Note: the PDK is modified. The flow below ran on IHP SG13G2 with a modified .lib file, in which the cells' delays, pin capacitances and power were randomly rescaled. The results are therefore not those of the original IHP SG13G2. The other PDK files (.lef, .gds, wire RC) are unchanged.

<file path="src/rtl/gpio_lut_writer_pkg.sv">
// ising_config: shared constants and types for the GPIO-to-LUT writer.
//   W_CLK_BIT        gpio_in bit carrying the host write strobe (w_clk)
//   DATA_MSB/LSB     gpio_in slice carrying the data byte
//   GADDR_MSB/LSB    gpio_in slice carrying the GPIO register address
//   LUT_ADDR_REG     GPIO register that carries LUT address bytes
//   LUT_DATA_REG     GPIO register that carries LUT data bytes
//   wr_state_e       byte-sequence FSM states
package ising_config;
  localparam int W_CLK_BIT = 24;
  localparam int DATA_MSB  = 23;
  localparam int DATA_LSB  = 16;
  localparam int GADDR_MSB = 15;
  localparam int GADDR_LSB = 0;

  localparam logic [15:0] LUT_ADDR_REG = 16'h0000;
  localparam logic [15:0] LUT_DATA_REG = 16'h0001;

  // A_HI/A_LO collect the two address bytes, D_HI/D_LO the two data bytes.
  typedef enum logic [1:0] {
    A_HI = 2'd0,
    A_LO = 2'd1,
    D_HI = 2'd2,
    D_LO = 2'd3
  } wr_state_e;
endpackage

</file>
<file path="src/rtl/gpio_lut_writer_sync_edge.sv">
// gpio_sync_edge: brings an asynchronous strobe plus its payload into the
// clk domain through a 2-flop synchronizer, then turns each rising edge of
// the strobe into a one-cycle event pulse.
//   clk, rst     clock, asynchronous active-low reset
//   strobe       asynchronous write strobe
//   payload      W-bit asynchronous payload qualified by strobe
//   ev           registered one-cycle pulse per strobe rising edge
//   payload_q    payload sampled through the same stages as ev
// The payload travels through the same number of flops as the strobe so
// the byte/address seen with ev is the one the host held while strobing.
module gpio_sync_edge #(
  parameter int W = 24
) (
  input  logic         clk,
  input  logic         rst,
  input  logic         strobe,
  input  logic [W-1:0] payload,
  output logic         ev,
  output logic [W-1:0] payload_q
);
  logic         strobe_s1;
  logic         strobe_s2;
  logic         strobe_prev;
  logic [W-1:0] pay_s1;
  logic [W-1:0] pay_s2;

  always_ff @(posedge clk or negedge rst) begin
    if (!rst) begin
      strobe_s1   <= 1'b0;
      strobe_s2   <= 1'b0;
      strobe_prev <= 1'b0;
      pay_s1      <= '0;
      pay_s2      <= '0;
      ev          <= 1'b0;
      payload_q   <= '0;
    end else begin
      strobe_s1   <= strobe;
      strobe_s2   <= strobe_s1;
      strobe_prev <= strobe_s2;
      pay_s1      <= payload;
      pay_s2      <= pay_s1;
      // Edge, not level: a strobe held high for many cycles yields one event.
      ev          <= strobe_s2 & ~strobe_prev;
      payload_q   <= pay_s2;
    end
  end
endmodule

</file>
<file path="src/rtl/gpio_lut_writer.sv">
// gpio_lut_writer: assembles LUT writes from a byte-wide GPIO register
// interface. The host writes two address bytes (high first) to ADDR_REG and
// then two data bytes (high first) to DATA_REG; the second data byte commits
// one LUT write.
//   clk, rst      clock, asynchronous active-low reset
//   gpio_in       [15:0] GPIO address, [23:16] byte, [24] w_clk, rest unused
//   lut_wr_en     one-cycle LUT write strobe
//   lut_wr_addr   LUT write address, held until the next commit
//   lut_wr_data   LUT write data, held until the next commit
//   seq_err       sticky flag for an out-of-order byte; cleared by reset only
//   wr_count      commit counter saturating at 16'hFFFF, present only when
//                 GPIO_LUT_WRITER_CNT_EN is defined
// Handshake: there is no back-pressure; every strobed GPIO write is one
// event, and lut_wr_en is a fire-and-forget pulse the LUT must accept.
// Commit timing: lut_wr_en rises on the 4th clk edge after the first edge
// that samples w_clk high for the final data byte (2 sync flops, 1 edge
// register, 1 FSM update, then the output register).
module gpio_lut_writer
  import ising_config::*;
#(
  parameter logic [15:0] ADDR_REG   = LUT_ADDR_REG,
  parameter logic [15:0] DATA_REG   = LUT_DATA_REG,
  parameter int          LUT_ADDR_W = 8
) (
  input  logic                  clk,
  input  logic                  rst,
  input  logic [31:0]           gpio_in,
  output logic                  lut_wr_en,
  output logic [LUT_ADDR_W-1:0] lut_wr_addr,
  output logic [15:0]           lut_wr_data,
  output logic                  seq_err
`ifdef GPIO_LUT_WRITER_CNT_EN
  ,
  output logic [15:0]           wr_count
`endif
);
  logic        ev;
  logic [23:0] pay;
  logic [7:0]  byte_in;
  logic [15:0] gaddr;
  logic        hit_addr;
  logic        hit_data;
  logic        unused_bits;

  wr_state_e   state_q, state_d;
  logic [15:0] addr_q, addr_d;
  logic [7:0]  data_hi_q, data_hi_d;
  logic        err_set;
  logic        commit;

  logic                  commit_q;
  logic [LUT_ADDR_W-1:0] stage_addr_q;
  logic [15:0]           stage_data_q;

  assign unused_bits = ^gpio_in[31:25];

  gpio_sync_edge #(.W(24)) u_sync (
    .clk       (clk),
    .rst       (rst),
    .strobe    (gpio_in[W_CLK_BIT]),
    .payload   (gpio_in[DATA_MSB:GADDR_LSB]),
    .ev        (ev),
    .payload_q (pay)
  );

  assign byte_in  = pay[DATA_MSB:DATA_LSB];
  assign gaddr    = pay[GADDR_MSB:GADDR_LSB];
  assign hit_addr = ev && (gaddr == ADDR_REG);
  assign hit_data = ev && (gaddr == DATA_REG) && (gaddr != ADDR_REG);

  always_comb begin
    state_d   = state_q;
    addr_d    = addr_q;
    data_hi_d = data_hi_q;
    err_set   = 1'b0;
    commit    = 1'b0;
    case (state_q)
      A_HI: begin
        if (hit_addr) begin
          addr_d[15:8] = byte_in;
          state_d      = A_LO;
        end else if (hit_data) begin
          err_set = 1'b1;
        end
      end
      A_LO: begin
        if (hit_addr) begin
          addr_d[7:0] = byte_in;
          state_d     = D_HI;
        end else if (hit_data) begin
          err_set = 1'b1;
        end
      end
      D_HI, D_LO: begin
        if (hit_data) begin
          if (state_q == D_HI) begin
            data_hi_d = byte_in;
            state_d   = D_LO;
          end else begin
            commit  = 1'b1;
            state_d = A_HI;
          end
        end else if (hit_addr) begin
          // A new address mid-data means the host restarted: treat the byte
          // as a fresh high address byte so the next write can complete it.
          err_set      = 1'b1;
          addr_d[15:8] = byte_in;
          state_d      = A_LO;
        end
      end
      default: state_d = A_HI;
    endcase
  end

  always_ff @(posedge clk or negedge rst) begin
    if (!rst) begin
      state_q      <= A_HI;
      addr_q       <= '0;
      data_hi_q    <= '0;
      seq_err      <= 1'b0;
      commit_q     <= 1'b0;
      stage_addr_q <= '0;
      stage_data_q <= '0;
      lut_wr_en    <= 1'b0;
      lut_wr_addr  <= '0;
      lut_wr_data  <= '0;
    end else begin
      state_q   <= state_d;
      addr_q    <= addr_d;
      data_hi_q <= data_hi_d;
      seq_err   <= seq_err | err_set;
      commit_q  <= commit;
      if (commit) begin
        // Plain truncation: the 16-bit address is two's complement but the
        // LUT index is just its low bits.
        stage_addr_q <= addr_q[LUT_ADDR_W-1:0];
        stage_data_q <= {data_hi_q, byte_in};
      end
      lut_wr_en <= commit_q;
      if (commit_q) begin
        lut_wr_addr <= stage_addr_q;
        lut_wr_data <= stage_data_q;
      end
    end
  end

`ifdef GPIO_LUT_WRITER_CNT_EN
  always_ff @(posedge clk or negedge rst) begin
    if (!rst) begin
      wr_count <= '0;
    end else if (commit_q && (wr_count != 16'hFFFF)) begin
      wr_count <= wr_count + 16'd1;
    end
  end
`endif
endmodule

</file>
<file path="config.mk">
export PLATFORM = ihp-sg13g2
export DESIGN_NAME = gpio_lut_writer
export DESIGN_NICKNAME = d
export VERILOG_FILES = /design/src/rtl/gpio_lut_writer_pkg.sv /design/src/rtl/gpio_lut_writer_sync_edge.sv /design/src/rtl/gpio_lut_writer.sv
export SDC_FILE = /design/constraint.sdc
export NUM_CORES = 1
export LEC_CHECK = 0
export BUFFER_PORTS_ARGS = -buffer_cell sg13g2_buf_4
export CAP_MARGIN = 25
export CORE_ASPECT_RATIO = 1.2
export CORE_UTILIZATION = 33
export DETAILED_ROUTE_END_ITERATION = 8
export LIB_FILES = /design/modified/sg13g2_stdcell_typ_1p20V_25C.lib
export PLACE_DENSITY = 0.56
export REMOVE_ABC_BUFFERS = 1
export SETUP_SLACK_MARGIN = 0.05
export SYNTH_ARGS = -nofsm -noshare
export SYNTH_HDL_FRONTEND = slang
export SYNTH_HIERARCHICAL = 1
export SYNTH_SLANG_ARGS = --single-unit
</file>
<file path="constraint.sdc">
create_clock -name clk -period 2.05 [get_ports clk]
set_clock_uncertainty 0.05 [all_clocks]
set_input_delay 0.41 -clock clk [delete_from_list [all_inputs] [get_ports clk]]
set_output_delay 0.41 -clock clk [all_outputs]
set_load 0.005 [all_outputs]
</file>
<file path="ihp-sg13g2_excerpts/config.mk">
# Some lines of ihp-sg13g2/config.mk
# The design's config.mk overrides what is set with ?=.
export DONT_USE_CELLS += \
sg13g2_lgcp_1 \
sg13g2_sighold \
sg13g2_slgcp_1 \
sg13g2_dfrbp_2
export MIN_ROUTING_LAYER    ?= Metal2
export MAX_ROUTING_LAYER    ?= Metal5
</file>
<file path="ihp-sg13g2_excerpts/tech.lef">
# Some lines of ihp-sg13g2/lef/sg13g2_tech.lef
LAYER Metal2
  TYPE ROUTING ;
  DIRECTION VERTICAL ;
  PITCH 0.48 ;
  WIDTH 0.20 ;
END Metal2
LAYER Metal3
  TYPE ROUTING ;
  DIRECTION HORIZONTAL ;
  PITCH 0.42 ;
  WIDTH 0.20 ;
END Metal3
LAYER Metal4
  TYPE ROUTING ;
  DIRECTION VERTICAL ;
  PITCH 0.48 ;
  WIDTH 0.20 ;
END Metal4
LAYER Metal5
  TYPE ROUTING ;
  DIRECTION HORIZONTAL ;
  PITCH 0.42 ;
  WIDTH 0.20 ;
END Metal5
# Some lines of ihp-sg13g2/lef/sg13g2_stdcell.lef
SITE CoreSite
  CLASS CORE ;
  SIZE 0.48 BY 3.78 ;
END CoreSite
</file>
<file path="ihp-sg13g2_excerpts/setRC.tcl">
# Some lines of ihp-sg13g2/setRC.tcl
# Resistance in kohm and capacitance in pF, per um of wire. Final timing uses extracted values instead.
set_layer_rc -layer Metal2 -resistance 2.53519E-03 -capacitance 1.69121E-04
set_layer_rc -layer Metal3 -resistance 1.54329E-03 -capacitance 1.82832E-04
set_layer_rc -layer Metal4 -resistance 6.31424E-04 -capacitance 1.66454E-04
set_layer_rc -layer Metal5 -resistance 6.84051E-04 -capacitance 8.57431E-05
set_wire_rc -signal -resistance 2.07259E-03 -capacitance 1.73072E-04
set_wire_rc -clock -resistance 2.48603E-03 -capacitance 1.44812E-04
</file>
<file path="ihp-sg13g2_excerpts/modified/cells.lib">
/* modified .lib: these are not the original PDK's values */
/* An excerpt, not the whole library; the values are the modified ones that the flow read. It holds,
   for a selection of cell families, the type with the most instances after synthesis of the first
   run. It also covers part of the worst setup path after synthesis of the first run. Some of that
   path's arcs have their delay table, with only the index points near the path's slews and loads.
   Of an arc's conditions, only those that set its delay on the path are kept. Further tables are
   examples, with their first few index points only. Everything else is left out. */
/* /design/modified/sg13g2_stdcell_typ_1p20V_25C.lib (modified) */
library (sg13g2_stdcell_typ_1p20V_25C) {
  delay_model : table_lookup;
  capacitive_load_unit (1,pf);
  leakage_power_unit : "1pW";
  time_unit : "1ns";
  voltage_unit : "1V";
  input_threshold_pct_fall : 50;
  input_threshold_pct_rise : 50;
  nom_voltage : 1.2;
  output_threshold_pct_fall : 50;
  output_threshold_pct_rise : 50;
  slew_lower_threshold_pct_fall : 20;
  slew_lower_threshold_pct_rise : 20;
  slew_upper_threshold_pct_fall : 80;
  slew_upper_threshold_pct_rise : 80;
  power_lut_template (POWER_7x7ds1) {
    variable_1 : input_transition_time;
    variable_2 : total_output_net_capacitance;
  }
  lu_table_template (TIMING_DELAY_7x7ds1) {
    variable_1 : input_net_transition;
    variable_2 : total_output_net_capacitance;
  }
  power_lut_template (passive_POWER_7x1ds1) {
    variable_1 : input_transition_time;
  }
  cell (sg13g2_a21o_1) {
    area : 12.7008;
    cell_leakage_power : 101.309;
    pin (X) {
      direction : "output";
      function : "((A1*A2)+B1)";
      max_capacitance : 0.3;
      timing () {
        related_pin : "A1";
        timing_sense : positive_unate;
        timing_type : combinational;
        cell_rise (TIMING_DELAY_7x7ds1) {
          index_1 ("0.0186, 0.0966, 0.174");
          index_2 ("0.001, 0.0234, 0.039");
          values ( \
            "0.0743072, 0.139343, 0.179835", \
            "0.107312, 0.172462, 0.212935", \
            "0.130702, 0.196886, 0.237389" \
          );
        }
      }
    }
    pin (A1) {
      direction : "input";
      capacitance : 0.00250017;
    }
    pin (A2) {
      direction : "input";
      capacitance : 0.00258275;
    }
    pin (B1) {
      direction : "input";
      capacitance : 0.0024211;
    }
  }
  cell (sg13g2_buf_1) {
    area : 7.2576;
    cell_leakage_power : 73.9124;
    pin (X) {
      direction : "output";
      function : "A";
      max_capacitance : 0.3;
      internal_power () {
        related_pin : "A";
        rise_power (POWER_7x7ds1) {
          index_1 ("0.0186, 0.0966, 0.174");
          index_2 ("0.001, 0.0234");
          values ( \
            "0.00834305, 0.00894165", \
            "0.00794685, 0.0084375", \
            "0.00800232, 0.00836225" \
          );
        }
      }
    }
    pin (A) {
      direction : "input";
      capacitance : 0.00276134;
    }
  }
  cell (sg13g2_buf_8) {
    area : 23.5872;
    pin (X) {
      direction : "output";
      function : "A";
      max_capacitance : 2.4;
      timing () {
        related_pin : "A";
        timing_sense : positive_unate;
        timing_type : combinational;
        cell_rise (TIMING_DELAY_7x7ds1) {
          index_1 ("0.174, 0.3294, 0.6408");
          index_2 ("0.001, 0.1872, 0.312");
          values ( \
            "0.163221, 0.268073, 0.328274", \
            "0.212305, 0.323316, 0.38303", \
            "0.27998, 0.404179, 0.462922" \
          );
        }
      }
    }
    pin (A) {
      direction : "input";
      capacitance : 0.0104503;
    }
  }
  cell (sg13g2_dfrbpq_1) {
    area : 48.9888;
    cell_leakage_power : 403.308;
    pin (Q) {
      direction : "output";
      function : "IQ";
      max_capacitance : 0.3;
      timing () {
        related_pin : "CLK";
        timing_sense : non_unate;
        timing_type : rising_edge;
        cell_fall (TIMING_DELAY_7x7ds1) {
          index_1 ("0.0186, 0.0966");
          index_2 ("0.001, 0.0234, 0.039");
          values ( \
            "0.185142, 0.250942, 0.292477", \
            "0.230273, 0.296224, 0.337924" \
          );
        }
      }
    }
    pin (CLK) {
      direction : "input";
      capacitance : 0.0026312;
      internal_power () {
        rise_power (passive_POWER_7x1ds1) {
          index_1 ("0.0186, 0.0966");
          values ( \
            "0.0124829, 0.0120464" \
          );
        }
      }
    }
    pin (D) {
      direction : "input";
      capacitance : 0.00134864;
    }
    pin (RESET_B) {
      direction : "input";
      capacitance : 0.00483233;
    }
    ff (IQ,IQN) {
      clear : "RESET_B'";
      clocked_on : "CLK";
      next_state : "D";
    }
  }
  cell (sg13g2_inv_1) {
    area : 5.4432;
    cell_leakage_power : 40.322;
    pin (Y) {
      direction : "output";
      function : "!(A)";
      max_capacitance : 0.3;
      timing () {
        related_pin : "A";
        timing_sense : negative_unate;
        timing_type : combinational;
        cell_rise (TIMING_DELAY_7x7ds1) {
          index_1 ("0.0186, 0.0966, 0.174");
          index_2 ("0.001, 0.0234");
          values ( \
            "0.0222099, 0.0916887", \
            "0.0430201, 0.137569", \
            "0.053416, 0.173912" \
          );
        }
      }
    }
    pin (A) {
      direction : "input";
      capacitance : 0.0026954;
    }
  }
  cell (sg13g2_mux2_1) {
    area : 18.144;
    cell_leakage_power : 113.316;
    pin (X) {
      direction : "output";
      function : "(!S*A0)+(S*A1)";
      max_capacitance : 0.3;
      timing () {
        related_pin : "S";
        timing_sense : negative_unate;
        timing_type : combinational;
        when : "(A0 * !A1)";
        cell_fall (TIMING_DELAY_7x7ds1) {
          index_1 ("0.0186, 0.0966, 0.174");
          index_2 ("0.001, 0.0234");
          values ( \
            "0.128905, 0.190356", \
            "0.159953, 0.221337", \
            "0.179737, 0.241012" \
          );
        }
      }
      internal_power () {
        related_pin : "S";
        rise_power (POWER_7x7ds1) {
          index_1 ("0.0186, 0.0966, 0.174");
          index_2 ("0.001, 0.0234");
          values ( \
            "0.0142505, 0.0148481", \
            "0.0141071, 0.0146744", \
            "0.0140581, 0.0145142" \
          );
        }
      }
    }
    pin (A0) {
      direction : "input";
      capacitance : 0.00392058;
    }
    pin (A1) {
      direction : "input";
      capacitance : 0.0040673;
    }
    pin (S) {
      direction : "input";
      capacitance : 0.00712094;
    }
  }
  cell (sg13g2_nand2b_1) {
    area : 9.072;
    cell_leakage_power : 66.8814;
    pin (Y) {
      direction : "output";
      function : "!(!A_N*B)";
      max_capacitance : 0.3;
    }
    pin (A_N) {
      direction : "input";
      capacitance : 0.00248882;
    }
    pin (B) {
      direction : "input";
      capacitance : 0.00335816;
    }
  }
  cell (sg13g2_nand4_1) {
    area : 10.8864;
    pin (Y) {
      direction : "output";
      function : "!(A*B*C*D)";
      max_capacitance : 0.3;
      timing () {
        related_pin : "D";
        timing_sense : negative_unate;
        timing_type : combinational;
        cell_fall (TIMING_DELAY_7x7ds1) {
          index_1 ("0.0966, 0.174, 0.3294");
          index_2 ("0.001, 0.0234, 0.039");
          values ( \
            "0.139256, 0.371181, 0.528506", \
            "0.16192, 0.401198, 0.559212", \
            "0.195187, 0.453139, 0.615126" \
          );
        }
      }
    }
    pin (A) {
      direction : "input";
      capacitance : 0.00318684;
    }
    pin (B) {
      direction : "input";
      capacitance : 0.00334148;
    }
    pin (C) {
      direction : "input";
      capacitance : 0.00336227;
    }
    pin (D) {
      direction : "input";
      capacitance : 0.00332927;
    }
  }
  cell (sg13g2_nor2b_1) {
    area : 9.072;
    cell_leakage_power : 63.8264;
    pin (Y) {
      direction : "output";
      function : "!(A+!B_N)";
      max_capacitance : 0.3;
    }
    pin (A) {
      direction : "input";
      capacitance : 0.00350818;
    }
    pin (B_N) {
      direction : "input";
      capacitance : 0.00271912;
    }
  }
  cell (sg13g2_nor3_2) {
    area : 16.3296;
    pin (Y) {
      direction : "output";
      function : "!(A+B+C)";
      max_capacitance : 0.6;
      timing () {
        related_pin : "B";
        timing_sense : negative_unate;
        timing_type : combinational;
        cell_rise (TIMING_DELAY_7x7ds1) {
          index_1 ("0.3294, 0.6408");
          index_2 ("0.0468, 0.078");
          values ( \
            "0.370929, 0.510948", \
            "0.454485, 0.608791" \
          );
        }
      }
    }
    pin (A) {
      direction : "input";
      capacitance : 0.00691163;
    }
    pin (B) {
      direction : "input";
      capacitance : 0.00690216;
    }
    pin (C) {
      direction : "input";
      capacitance : 0.00668622;
    }
  }
  cell (sg13g2_nor4_2) {
    area : 21.7728;
    pin (Y) {
      direction : "output";
      function : "!(A+B+C+D)";
      max_capacitance : 0.6;
      timing () {
        related_pin : "A";
        timing_sense : negative_unate;
        timing_type : combinational;
        cell_rise (TIMING_DELAY_7x7ds1) {
          index_1 ("0.0186, 0.0966, 0.174");
          index_2 ("0.001, 0.0468");
          values ( \
            "0.110092, 0.382253", \
            "0.135293, 0.407999", \
            "0.151781, 0.427337" \
          );
        }
      }
    }
    pin (A) {
      direction : "input";
      capacitance : 0.00691066;
    }
    pin (B) {
      direction : "input";
      capacitance : 0.00686059;
    }
    pin (C) {
      direction : "input";
      capacitance : 0.00680647;
    }
    pin (D) {
      direction : "input";
      capacitance : 0.00664076;
    }
  }
  cell (sg13g2_o21ai_1) {
    area : 9.072;
    cell_leakage_power : 62.0536;
    pin (Y) {
      direction : "output";
      function : "!((A1+A2)*B1)";
      max_capacitance : 0.3;
      timing () {
        related_pin : "A1";
        timing_sense : negative_unate;
        timing_type : combinational;
        cell_rise (TIMING_DELAY_7x7ds1) {
          index_1 ("0.0186, 0.0966");
          index_2 ("0.001, 0.0234");
          values ( \
            "0.100931, 0.337677", \
            "0.143976, 0.386608" \
          );
        }
      }
    }
    pin (A1) {
      direction : "input";
      capacitance : 0.00333783;
    }
    pin (A2) {
      direction : "input";
      capacitance : 0.00330719;
    }
    pin (B1) {
      direction : "input";
      capacitance : 0.00317753;
    }
  }
  cell (sg13g2_or3_2) {
    area : 14.5152;
    cell_leakage_power : 74.9694;
    pin (X) {
      direction : "output";
      function : "(A+B+C)";
      max_capacitance : 0.6;
      timing () {
        related_pin : "A";
        timing_sense : positive_unate;
        timing_type : combinational;
        cell_rise (TIMING_DELAY_7x7ds1) {
          index_1 ("0.0186, 0.0966");
          index_2 ("0.001, 0.0468, 0.078");
          values ( \
            "0.0915965, 0.182195, 0.236225", \
            "0.145441, 0.236909, 0.290783" \
          );
        }
      }
    }
    pin (A) {
      direction : "input";
      capacitance : 0.00320626;
    }
    pin (B) {
      direction : "input";
      capacitance : 0.00312671;
    }
    pin (C) {
      direction : "input";
      capacitance : 0.00297192;
    }
  }
  cell (sg13g2_xnor2_1) {
    area : 14.5152;
    cell_leakage_power : 144.128;
    pin (Y) {
      direction : "output";
      function : "!(A^B)";
      max_capacitance : 0.3;
      timing () {
        related_pin : "A";
        timing_sense : non_unate;
        timing_type : combinational;
        cell_rise (TIMING_DELAY_7x7ds1) {
          index_1 ("0.0186, 0.0966, 0.174");
          index_2 ("0.001, 0.0234, 0.039");
          values ( \
            "0.055484, 0.190143, 0.281874", \
            "0.0835766, 0.222955, 0.315057", \
            "0.101028, 0.251294, 0.344192" \
          );
        }
      }
    }
    pin (A) {
      direction : "input";
      capacitance : 0.00562179;
    }
    pin (B) {
      direction : "input";
      capacitance : 0.00508831;
    }
  }
}
</file>
(results with the modified .lib)
After elaboration in Yosys (flattened, before gate mapping)
Cells that the tools add are included.

cells by class
  mux-type cells = 13
  reduce and logical (&&, ||, !) cells = 10
  equality and inequality tests = 5
  bitwise logic cells = 3

operators by type and width
  kind                                                              count
  16-bit by 1-bit == test with 1-bit output, second input constant  1
  16-bit logical NOT                                                1
  16-bit nonzero test                                               1
  2-bit 2-to-1 mux                                                  4
  1-bit 2-to-1 mux                                                  7
  2-bit case mux with 3 select lines                                1
  2-bit == test, second input constant                              2
  2-bit OR reduction                                                2
  1-bit logical AND                                                 3
  3-bit AND reduction                                               1
  2-bit by 1-bit == test with 1-bit output, second input constant   1
  2-bit logical NOT                                                 1
  2-bit != test, second input constant                              1
  1-bit case mux with 2 select lines                                1
  2-bit AND reduction                                               1
  1-bit AND                                                         1
  1-bit NOT                                                         1
  1-bit bitwise OR                                                  1

storage, ports and cells
  input bits = 34
  logic and storage cells = 48
  output and inout port bits = 26
  register bits = 145

Logic depth before layout (Yosys ltp)
Gate-level depths: netlist of the first run.

  word-level depth = 7
  mapped depth = 5
  gate-level depth less buffers = 4

Hierarchy
Netlist of the first run, hierarchy kept.

by module, submodules not included
  module           cells each  seq. area each (µm²)  area each (µm²)  times used
  gpio_lut_writer  167         3380.2                4938.8           1
  gpio_sync_edge   77          3723.1                3735.8           1

Least setup slack after synthesis of the first run
Ideal clock, no wire load.

  kind = register to register
  from = reg u_sync.payload_q[3]
  to = reg stage_data_q[2]
  arrival = 1.496 ns
  data required time = 1.855 ns
  setup slack = 0.359 ns
  setup time = 0.145 ns
  buffers on the path = 1
  cell stages (with the launch flop) = 6
  period minus slack after synthesis = 1.691 ns
  cell sequence = dfrbpq_1 -> nor4_2 -> nand4_1 -> nor3_2 -> buf_8 -> mux2_1

between the ends
  cells in the longest elaborated chain, start to end = 5
  elaborated cells on any way between the ends = 6
  classes of those cells = 1 x eq/ne; 2 x mux; 3 x reduce/logical

ends and longest elaborated chain
  element                                    RTL line                         text
  start: declaration                         gpio_lut_writer_sync_edge.sv:19  output logic [W-1:0] payload_q
  start signal: assignment                   gpio_lut_writer_sync_edge.sv:44  payload_q <= pay_s2;
  16-bit by 1-bit == test with 1-bit output  gpio_lut_writer.sv:69            assign hit_data = ev && (gaddr == DATA_REG) && (gaddr != ADDR_REG);
  1-bit logical AND                          gpio_lut_writer.sv:69
  1-bit logical AND (*)                      gpio_lut_writer.sv:69
  1-bit 2-to-1 mux (*)                       gpio_lut_writer.sv:95            if (hit_data) begin
  1-bit 2-to-1 mux (*)                       gpio_lut_writer.sv:77            case (state_q)
  end signal: assignment                     gpio_lut_writer.sv:137           stage_data_q <= {data_hi_q, byte_in};
  end: declaration                           gpio_lut_writer.sv:53            logic [15:0] stage_data_q;

Every way passes the cells marked *; elsewhere a longest branch is shown, timed or not.
A chain may end at the register's enable or synchronous reset.

Worst setup path after layout of the first run
  from = reg u_sync.payload_q[7]
  to = reg addr_q[7]

between the ends
  cells in the longest elaborated chain, start to end = 3

ends and longest elaborated chain
  element                        RTL line                text
  16-bit logical NOT             gpio_lut_writer.sv:68   assign hit_addr = ev && (gaddr == ADDR_REG);
  1-bit logical AND              gpio_lut_writer.sv:68
  2-bit AND reduction (no line)  -
  end signal: assignment         gpio_lut_writer.sv:129  addr_q <= addr_d;
  end: declaration               gpio_lut_writer.sv:46   logic [15:0] addr_q, addr_d;

Every way passes these cells.

Cells and area after synthesis of the first run, for the excerpt's cell types
instances and area
  cell                           count  area of all instances (µm²)
  dfrbpq_1                       145    7103.4
  mux2_1                         61     1106.8
  buf_1                          4      29.0
  nor2b_1                        3      27.2
  buf_8                          2      47.2
  nor4_2                         2      43.5
  nand2b_1                       2      18.1
  nor3_2                         1      16.3
  or3_2                          1      14.5
  xnor2_1                        1      14.5
  a21o_1                         1      12.7
  nand4_1                        1      10.9
  o21ai_1                        1      9.1
  inv_1                          1      5.4
  types not in the excerpt (10)  18     215.9
  total                          244    8674.6

Worst setup path after synthesis of the first run, arc by arc
Ideal clock, no wire load.

start of the path
  kind = register to register
  launch clock arrival = 0.0000 ns

arcs
  cell      timing arc  transitions  slew at the input (ns)  fanout  output load (pF)  cell delay (ns)  arrival at the output (ns)
  dfrbpq_1  CLK->Q      rise->fall   0.0000                  1       0.0070            0.1920           0.1920
  nor4_2    A->Y        fall->rise   0.0380                  2       0.0070            0.1518           0.3437
  nand4_1   D->Y        rise->fall   0.1204                  5       0.0205            0.3498           0.6935
  nor3_2    B->Y        fall->rise   0.3300                  6       0.0500            0.3852           1.0788
  buf_8     A->X        rise->rise   0.3571                  10      0.0719            0.2610           1.3398
  mux2_1    S->X        rise->fall   0.0840                  1       0.0014            0.1559           1.4957

at the end point
  arrival = 1.4957 ns
  data required time = 1.8547 ns
  setup slack = 0.3590 ns

(results with the modified .lib)
==> impl_metrics.yaml, run 1 <==
status:
  run_status: "finished with violations"
  failed_checks: "max-fanout violations"
timing:
  slew_headroom_pct: 81.98
  rsz_0062_raised_after_global_routing: "no"
  timing_worst_slew_pin_value_ps: 451.9
  final_critical_path_setup_slack_ps: 229.8
  timing.final.crit_share_pct: 88.79
  timing_hold_violations_final: 0
  max_fanout_violation_count: 1
  layout_min_cycle_time_ps: 1820
  max_freq_ghz: 0.5494
  slew_viol_final: 0
  final-setup-viol-count: 0
global_routing:
  globalRoute.totalOverflow: 0
  antenna_found_initial: 0
  grt_max_degree: 17
  grt_first_pass_wirelength_microns: 18030
  first_global_vias: 2644
  gr-usage-all-layers_pct: 4.094
detailed_routing:
  wl_metal2_microns: 6431
  drt_drc_violations_left: 0
  length_of_routed_metal3_wiring_microns: 4628
  drtPass1Iterations: 4
  drt_iter0_drc: 83
  antenna_left: 0
  detail_route.vias_per_cell: 5.369
  route.detailed.wl_per_inst_microns: 26.54
  total_via_count_after_detailed_routing: 2239
  postRouteWirelength_microns: 11070
  detailroute.wirelength.metal4_microns: 8
floorplan:
  number_of_well_tap_cells_placed: 0
  die_w_microns: 183.0
  fp.coreArea_sq_um: 25620
  fp.dieH_microns: 212.6
  num_rows: 46
  initial_core_util_pct: 33.85
  num_io_pins: 60
  die_area_sq_um: 38910
critical_path:
  timing.critical_path.to_type: "flop"
  crit_path_max_incr_delay_ps: 410
  path_cells: "nor4_2 > nand4_1 > nor4_1 > buf_4 > mux2_1"
  path_max_fanout: 8
  crit_path_top_delay_cell: "nand4_1"
  worstPathArrival_ps: 2200
  critPathKind: "reg2reg"
  cp-start-kind: "flop"
  critical_path_required_ps: 2430
power:
  clock_power_share_pct: 50.4
  worst_ir_drop_vdd_uv: 6275
  power.net_switching_mw: 1.091
  cell_internal_pwr_mw: 7.954
  power_switching_share_pct: 12.06
  comb_power_share_pct: 1.5
  pwr_density_nw_per_um2: 771.5
  share_of_power_burned_in_registers_pct: 48.2
  static-leakage-power_nw: 772.8
placed_design:
  place.detailed.hpwl_microns: 7254
  count_of_port_buffers_added_during_placement: 52
  place_inst: 327
  detailedPlace.worstSlack_ps: 141.7
  gpl.final_weighted_congestion: 0.4913
finish:
  design.final.nets: 438
  layout.filler_cells: 1398
  multi_input_comb_area_sq_um: 1471
  combined_flip_flop_and_latch_cell_area_sq_um: 7103
  insertedDiodeCount: 0
  post_route_cells_drive_above_1_share_pct: 28.30
  syn_to_final_growth_pct: 35.16
  instances_no_fill: 417
  utilization_pct: 45.76
clocking:
  cts_made_buffers: 49
  clk-insertion-delay-late_ps: 570
  tritoncts_clock_tree: "done"
  clock_sink_count: 145
  cts.reportedPaths.clkPinSlew_ps: 30
  post_cts_resize_count: 0
  cts_max_level: 5
  clockRootBuffer: "buf_8"
  cts_max_path_buffers: 3
min_path:
  timing.hold.worst.class: "reg2reg"
logic_synthesis:
  post_synth_instance_area_sq_um: 8675
  largest_family_of_logic_cells_by_synthesized_area: "multiplexers"
  synth-xor-area-share_pct: 0.1673
  synthSimpleGateAreaFrac_pct: 2.866
  part_of_the_yosys_area_used_for_sequential_elements_pct: 81.89
  synth_area_per_cell_sq_um: 35.55
  synthDistinctLibCells: 24
  synthCells: 244
  ys_warn_count: 4
  yosys-mux-area-fraction_pct: 13.68
  synth_compound_area_share_pct: 0.2510
  yosys_register_bits: 145
flow_run:
  max_cap_violations: 0
[cell type report]
type	instances	share of cell area (%)
clock buffers	64	13.76
multi-input cells	90	12.55
inverters	1	0.04643
repair buffers	117	13.06
flip-flops and latches	145	60.58
[power groups by stage]
stage | clock network, mW | logic, mW | registers [mW]
5_1_grt | 4.76 | 0.143 | 4.36
3_3_place_gp | 0 | 0.0913 | 4.40
4_1_cts | 4.62 | 0.136 | 4.36
3_5_place_dp | 0 | 0.0928 | 4.40
2_1_floorplan | 0 | 0.00624 | 4.40
6_report | 4.56 | 0.133 | 4.36
[critical path, delay by kind of cell, from the launching register on]
kind                   cells  cell delay (ps)
muxes                      1              180
DFF                        1              210
buffers and inverters      1              340
and+or+nand+nor            3              890
[sequential cells by signal, indices dropped and copies added (netlist names)]
| name | flops |
|---|---|
| u_sync/pay_s1 | 24 |
| u_sync/pay_s2 | 24 |
| u_sync/payload_q | 24 |
| lut_wr_data | 16 |
| stage_data_q | 16 |
| addr_q | 8 |
| data_hi_q | 8 |
| lut_wr_addr | 8 |
| stage_addr_q | 8 |
| state_q | 2 |
| commit_q | 1 |
| lut_wr_en | 1 |
| seq_err | 1 |
| u_sync/ev | 1 |
| u_sync/strobe_prev | 1 |
| u_sync/strobe_s1 | 1 |
| u_sync/strobe_s2 | 1 |
[timing repair]
action | in CTS | in global routing
endpoints found under the setup margin | 0 | 17
hold endpoints to repair | 25 | 0
setup buffers | 0 | 1
hold buffers | 25 | 0
[cell families after synthesis]
| family | count (synthesis) |
|---|---|
| compound gates | 2 |
| xor+xnor | 1 |
| buf+inv | 9 |
| flops | 145 |
| mux | 65 |
| simple gates | 22 |
[synthesized netlist by cell type (all sizes together)]
master | instances | area (sq um)
dfrbpq | 145 | 7103
mux2 | 65 | 1187
buf | 8 | 94.35
nor2b | 4 | 39.92
nor3 | 4 | 43.55
nor4 | 4 | 65.32
nand2b | 2 | 18.14
nand3 | 2 | 18.14
a21o | 1 | 12.70
inv | 1 | 5.443
nand2 | 1 | 7.258
nand4 | 1 | 10.89
nor2 | 1 | 7.258
o21ai | 1 | 9.072
or2 | 1 | 9.072
or3 | 1 | 14.52
or4 | 1 | 14.52
xnor2 | 1 | 14.52
[metrics by stage]
| stage | power (mW) | cell area, sq um | hold slack (ps) | TNS [ps] |
|---|---|---|---|---|
| 2_1_floorplan | 4.405 | 8580 | 171.2 | -1672 |
| 3_5_place_dp | 4.492 | 9680 | 172.0 | 0 |
| 6_report | 9.045 | 11720 | 179.6 | 0 |
| 4_1_cts | 9.112 | 11700 | 176.5 | 0 |
| 5_1_grt | 9.264 | 11720 | 180.2 | 0 |
| 3_3_place_gp | 4.489 | 9680 | 171.5 | 0 |
[cells in the final DEF, fill, tap and decap left out]
master	n
nor2_1	1
dfrbpq_1	145
or4_1	1
or2_1	1
nor3_2	1
buf_1	47
buf_8	37
nor4_1	2
inv_1	1
buf_2	3
buf_16	16
nand3_1	2
buf_4	53
xnor2_1	1
nor2b_2	1
nor4_2	2
nor3_1	3
o21ai_1	1
nand2_1	1
mux2_1	61
nor2b_1	3
mux2_2	4
nand4_1	1
dlygate4sd3_1	25
or3_2	1
nand2b_1	2
a21o_1	1
[metal layers]
layer   up-vias  GRT usage (%)  part of all wire (%)
Metal1     1313              -                     -
Metal5        -              0                     0
Metal3        2          6.321                    42
Metal4        0              0                 0.072
Metal2      924          10.51                    58
[path summary, 6_finish.rpt]
kind | slack, ps | cells after the start | from | endpoint
max | 230 | 5 | u_sync/payload_q[7] | addr_q[7]
min | 180 | 0 | u_sync/pay_s1[1] | u_sync/pay_s2[1]
max reg2reg | 230 | 5 | u_sync/payload_q[7] | addr_q[7]
min reg2reg | 180 | 0 | u_sync/pay_s1[1] | u_sync/pay_s2[1]
max in group asynchronous | 1150 | 3 | rst | u_sync/payload_q[4]
min in group asynchronous | 260 | 2 | rst | u_sync/pay_s1[13]
Power figures use the tool's default switching activity.
==> run 2, diff against run 1 <==
- BUFFER_PORTS_ARGS: -buffer_cell sg13g2_buf_4 -> default
- CORE_UTILIZATION: 33 -> 59
- CTS_CLUSTER_SIZE: default -> 6
- DONT_BUFFER_PORTS: default -> 1
- PLACE_DENSITY: 0.56 -> 0.85
(results with the modified .lib)
==> impl_metrics.yaml, run 2 (same netlist as run 1, synthesis figures left out) <==
power:
  static-leakage-power_nw: 268.4
  power_switching_share_pct: 11.74
  worst_ir_drop_vdd_uv: 7079
  cell_internal_pwr_mw: 6.208
  comb_power_share_pct: 1.3
  pwr_density_nw_per_um2: 691.8
  share_of_power_burned_in_registers_pct: 61.7
  power.net_switching_mw: 0.8256
  clock_power_share_pct: 37.0
critical_path:
  critical_path_required_ps: 2520
  worstRegToRegCells: 5
  path_cells: "nor4_2 > nand4_1 > nor3_2 > buf_8 > mux2_2"
  critical_path_depth: 5
  timing.critical_path.to_type: "flop"
  crit_path_top_delay_cell: "nor3_2"
  path_max_fanout: 7
  timing.critical_path.buf_inv: 1
  cp-start-kind: "flop"
  crit_family: "simple AND/OR/NAND/NOR gates"
  critPathKind: "reg2reg"
  worstPathArrival_ps: 2330
  crit_path_max_incr_delay_ps: 440
min_path:
  timing.hold.worst.class: "in2async"
finish:
  layout.filler_cells: 480
  syn_to_final_growth_pct: 17.21
  combined_flip_flop_and_latch_cell_area_sq_um: 7103
  layout_common_cells: "dfrbpq_1, mux2_1, buf_4, dlygate4sd3_1, buf_1"
  layout.cells.most_common: "dfrbpq_1"
  design.final.nets: 358
  instances_no_fill: 337
  multi_input_comb_area_sq_um: 1471
  post_route_cells_drive_above_1_share_pct: 18.99
  utilization_pct: 71.66
  layout_top_registers: "u_sync/pay_s1: 24 flops, u_sync/pay_s2: 24 flops, u_sync/payload_q: 24 flops"
  insertedDiodeCount: 0
timing:
  fin_hold_ws_ps: 57.91
  timing_hold_violations_final: 0
  layout_min_cycle_time_ps: 1862
  max_freq_ghz: 0.5372
  slew_viol_final: 0
  final_critical_path_setup_slack_ps: 188.4
  rsz_0062_raised_after_global_routing: "no"
  timing_worst_slew_pin_value_ps: 409.8
  final-setup-viol-count: 0
  slew_headroom_pct: 83.66
  max_fanout_violation_count: 3
  timing.final.crit_share_pct: 90.81
floorplan:
  fp.coreArea_sq_um: 14190
  die_w_microns: 145.7
  die_area_sq_um: 24450
  fp.dieH_microns: 167.8
  num_rows: 34
  initial_core_util_pct: 61.14
  number_of_well_tap_cells_placed: 0
  num_io_pins: 60
global_routing:
  globalRoute.totalOverflow: 0
  first_global_vias: 2323
  grt_first_pass_wirelength_microns: 16670
  gr-usage-all-layers_pct: 6.146
  grt_max_degree: 146
  antenna_found_initial: 0
placed_design:
  gpl.final_weighted_congestion: 0.5039
  place.detailed.hpwl_microns: 5866
  detailedPlace.worstSlack_ps: 199.4
  place_inst: 246
  count_of_port_buffers_added_during_placement: 0
clocking:
  clockRootBuffer: "buf_4"
  clk-insertion-delay-late_ps: 670
  clock_sink_count: 145
  cts_made_buffers: 49
  post_cts_resize_count: 0
  cts_max_level: 5
  cts_max_path_buffers: 3
  postCtsSetupRepairBufs: 0
  tritoncts_clock_tree: "done"
  cts.reportedPaths.clkPinSlew_ps: 50
detailed_routing:
  detail_route.vias_per_cell: 6.080
  antenna_left: 0
  drtPass1Iterations: 4
  drt_iter0_drc: 72
  drt_drc_violations_left: 0
  total_via_count_after_detailed_routing: 2049
  postRouteWirelength_microns: 10300
  route.detailed.wl_per_inst_microns: 30.56
flow_run:
  max_cap_violations: 0
status:
  run_status: "finished with violations"
  failed_checks: "max-fanout violations"
## run 2: final cells by class
class,instances,area share (%)
sequential,145,69.86
multi-input combinational,90,14.47
clock buffer,64,9.493
timing repair buffer,37,6.121
inverter,1,0.05353
## run 2: power by group through the flow
stage	logic (mW)	clock network, mW	registers, mW
2_1_floorplan	0.00624	0	4.40
3_5_place_dp	0.00679	0	4.40
4_1_cts	0.0471	2.64	4.34
3_3_place_gp	0.00668	0	4.40
6_report	0.0902	2.60	4.34
5_1_grt	0.0965	2.80	4.34
## run 2: path summary, 6_finish.rpt
kind / slack, ps / startpoint / to
setup / recovery: 190 / u_sync/payload_q[3] / stage_data_q[1]
max in group asynchronous: 1590 / rst / u_sync/payload_q[7]
hold reg to reg: 180 / u_sync/pay_s2[1] / u_sync/payload_q[1]
hold / removal: 60 / rst / u_sync/pay_s2[20]
min in group clk: 180 / u_sync/pay_s2[1] / u_sync/payload_q[1]
setup reg to reg: 190 / u_sync/payload_q[3] / stage_data_q[1]
## run 2: stage by stage
| stage | TNS [ps] | total power, mW | cell area [sq um] |
|---|---|---|---|
| finish | 0 | 7.034 | 10170 |
| global route | 0 | 7.237 | 10170 |
| CTS | 0 | 7.030 | 10080 |
| detailed placement | 0 | 4.407 | 8704 |
| global placement | 0 | 4.404 | 8704 |
| floorplan | -1672 | 4.405 | 8580 |
## run 2: per-layer routing
layer,up-vias,global-route usage (%),routed length [microns],share of wire [%]
Metal5,-,0,0,0
Metal3,8,8.577,4003,39
Metal2,885,17.07,6269,61
Metal1,1156,-,-,-
Metal4,0,0,27,0.26
## run 2: timing repair
action | in CTS | in global routing
hold buffers | 25 | 2
endpoints found under the hold margin | 170 | 70
endpoints found under the setup margin | 0 | 0
==> run 3, diff against run 2 <==
- CORE_UTILIZATION: 59 -> 60
- PLACE_DENSITY: 0.85 -> 0.82
- clock period: 2.05 -> 2.3 ns (I/O delays scaled with it)
(results with the modified .lib)
==> impl_metrics.yaml, run 3 (same netlist as run 1, synthesis figures left out) <==
status:
  run_status: "finished with violations"
  failed_checks: "max-fanout violations"
clocking:
  cts_max_level: 5
  cts_max_path_buffers: 3
  cts_made_buffers: 49
  clockRootBuffer: "buf_4"
  post_cts_resize_count: 0
  cts.reportedPaths.clkPinSlew_ps: 50
  clock_sink_count: 145
  clk-insertion-delay-late_ps: 670
  postCtsSetupRepairBufs: 0
  tritoncts_clock_tree: "done"
global_routing:
  gr-usage-all-layers_pct: 6.379
  grt_max_degree: 146
  globalRoute.totalOverflow: 0
  antenna_found_initial: 0
  first_global_vias: 2411
  grt_first_pass_wirelength_microns: 17290
finish:
  layout_common_cells: "dfrbpq_1, mux2_1, buf_4, buf_1, dlygate4sd3_1"
  insertedDiodeCount: 0
  instances_no_fill: 338
  layout.cells.most_common: "dfrbpq_1"
  syn_to_final_growth_pct: 16.73
  post_route_cells_drive_above_1_share_pct: 18.05
  layout_top_registers: "u_sync/pay_s1: 24 flops, u_sync/pay_s2: 24 flops, u_sync/payload_q: 24 flops"
  utilization_pct: 71.99
  design.final.nets: 359
detailed_routing:
  route.detailed.wl_per_inst_microns: 30.74
  total_via_count_after_detailed_routing: 2105
  antenna_left: 0
  drtPass1Iterations: 4
  drt_drc_violations_left: 0
  drt_iter0_drc: 79
  postRouteWirelength_microns: 10390
  detail_route.vias_per_cell: 6.228
critical_path:
  timing.critical_path.to_type: "flop"
  critPathKind: "reg2reg"
  critical_path_required_ps: 2780
  crit_path_top_delay_cell: "nand4_1"
  worstPathArrival_ps: 2510
  path_max_fanout: 8
  crit_path_max_incr_delay_ps: 430
  cp-start-kind: "flop"
  path_cells: "nor4_2 > nand4_1 > nor3_2 > buf_2 > mux2_2"
timing:
  timing_worst_slew_pin_value_ps: 431.6
  timing.final.crit_share_pct: 88.29
  layout_min_cycle_time_ps: 2031
  finalSetupTns_ps: 0
  final-setup-viol-count: 0
  slew_headroom_pct: 82.79
  max_fanout_violation_count: 3
  fin_hold_ws_ps: 92.37
  timing_hold_violations_final: 0
  slew_viol_final: 0
  rsz_0062_raised_after_global_routing: "no"
  max_freq_ghz: 0.4925
floorplan:
  num_rows: 34
  fp.dieH_microns: 166.7
  die_area_sq_um: 24130
  num_io_pins: 60
  fp.coreArea_sq_um: 14070
  die_w_microns: 144.8
  initial_core_util_pct: 61.67
  number_of_well_tap_cells_placed: 0
power:
  static-leakage-power_nw: 261.3
  pwr_density_nw_per_um2: 618.9
  worst_ir_drop_vdd_uv: 5469
flow_run:
  max_cap_violations: 0
placed_design:
  place_inst: 247
  gpl.final_weighted_congestion: 0.4955
  place.detailed.hpwl_microns: 5886
  count_of_port_buffers_added_during_placement: 0
min_path:
  timing.hold.worst.class: "in2async"
## run 3: cell count changes in the layout (fill, tap and decap cells not counted), sizes merged
| cell | delta |
|---|---|
| buf | +1 |
## run 3: layout make-up
type                       count  area, sq um
clock buffer                  64        965.3
fill                         475         3939
inverter                       1        5.443
multi-input combinational     90         1471
sequential                   145         7103
timing repair buffer          38        580.6
## run 3: per-stage QoR
step / worst slack, ps / cell area [sq um] / power (mW)
5_1_grt: 111.3 / 10130 / 6.447
3_3_place_gp: 369.6 / 8662 / 3.925
4_1_cts: 259.2 / 10040 / 6.262
3_5_place_dp: 286.5 / 8662 / 3.928
6_report: 269.3 / 10130 / 6.267
2_1_floorplan: 165.2 / 8580 / 3.926
## run 3: worst paths after layout
path / startpoint / to / slack [ps] / cells after the start
max: u_sync/payload_q[7] / stage_data_q[1] / 270 / 5
min: rst / u_sync/pay_s1[16] / 90 / 1
max reg2reg: u_sync/payload_q[7] / stage_data_q[1] / 270 / 5
min reg2reg: u_sync/pay_s1[20] / u_sync/pay_s2[20] / 180 / 0
max in group asynchronous: rst / u_sync/pay_s1[18] / 2050 / 1
min in group clk: u_sync/pay_s1[20] / u_sync/pay_s2[20] / 180 / 0
## run 3: metal layers
layer | global-route usage, % | wire length (microns)
Metal2 | 17.91 | 6232
Metal3 | 8.767 | 4092
Metal4 | 0 | 66
Metal5 | 0 | 0
## run 3: report_power, final
group	total, mW	internal [mW]	switching (mW)
sequential	3.87	3.85	0.0136
combinational	0.0804	0.0478	0.0325
clock	2.32	1.63	0.687
total	6.27	5.53	0.733
## run 3: critical path: cells and delay by family, from the launching register on
family                 cells  cell delay (ps)
flip-flops                 1              230
buffers and inverters      1              370
multiplexers               1              210
AND/OR/NAND/NOR            3             1030
## run 3: what timing repair did
| item | 4_1_cts | 5_1_grt |
|---|---|---|
| hold buffers | 25 | 2 |
| setup endpoints to repair | 0 | 0 |
| endpoints found under the hold margin | 151 | 72 |
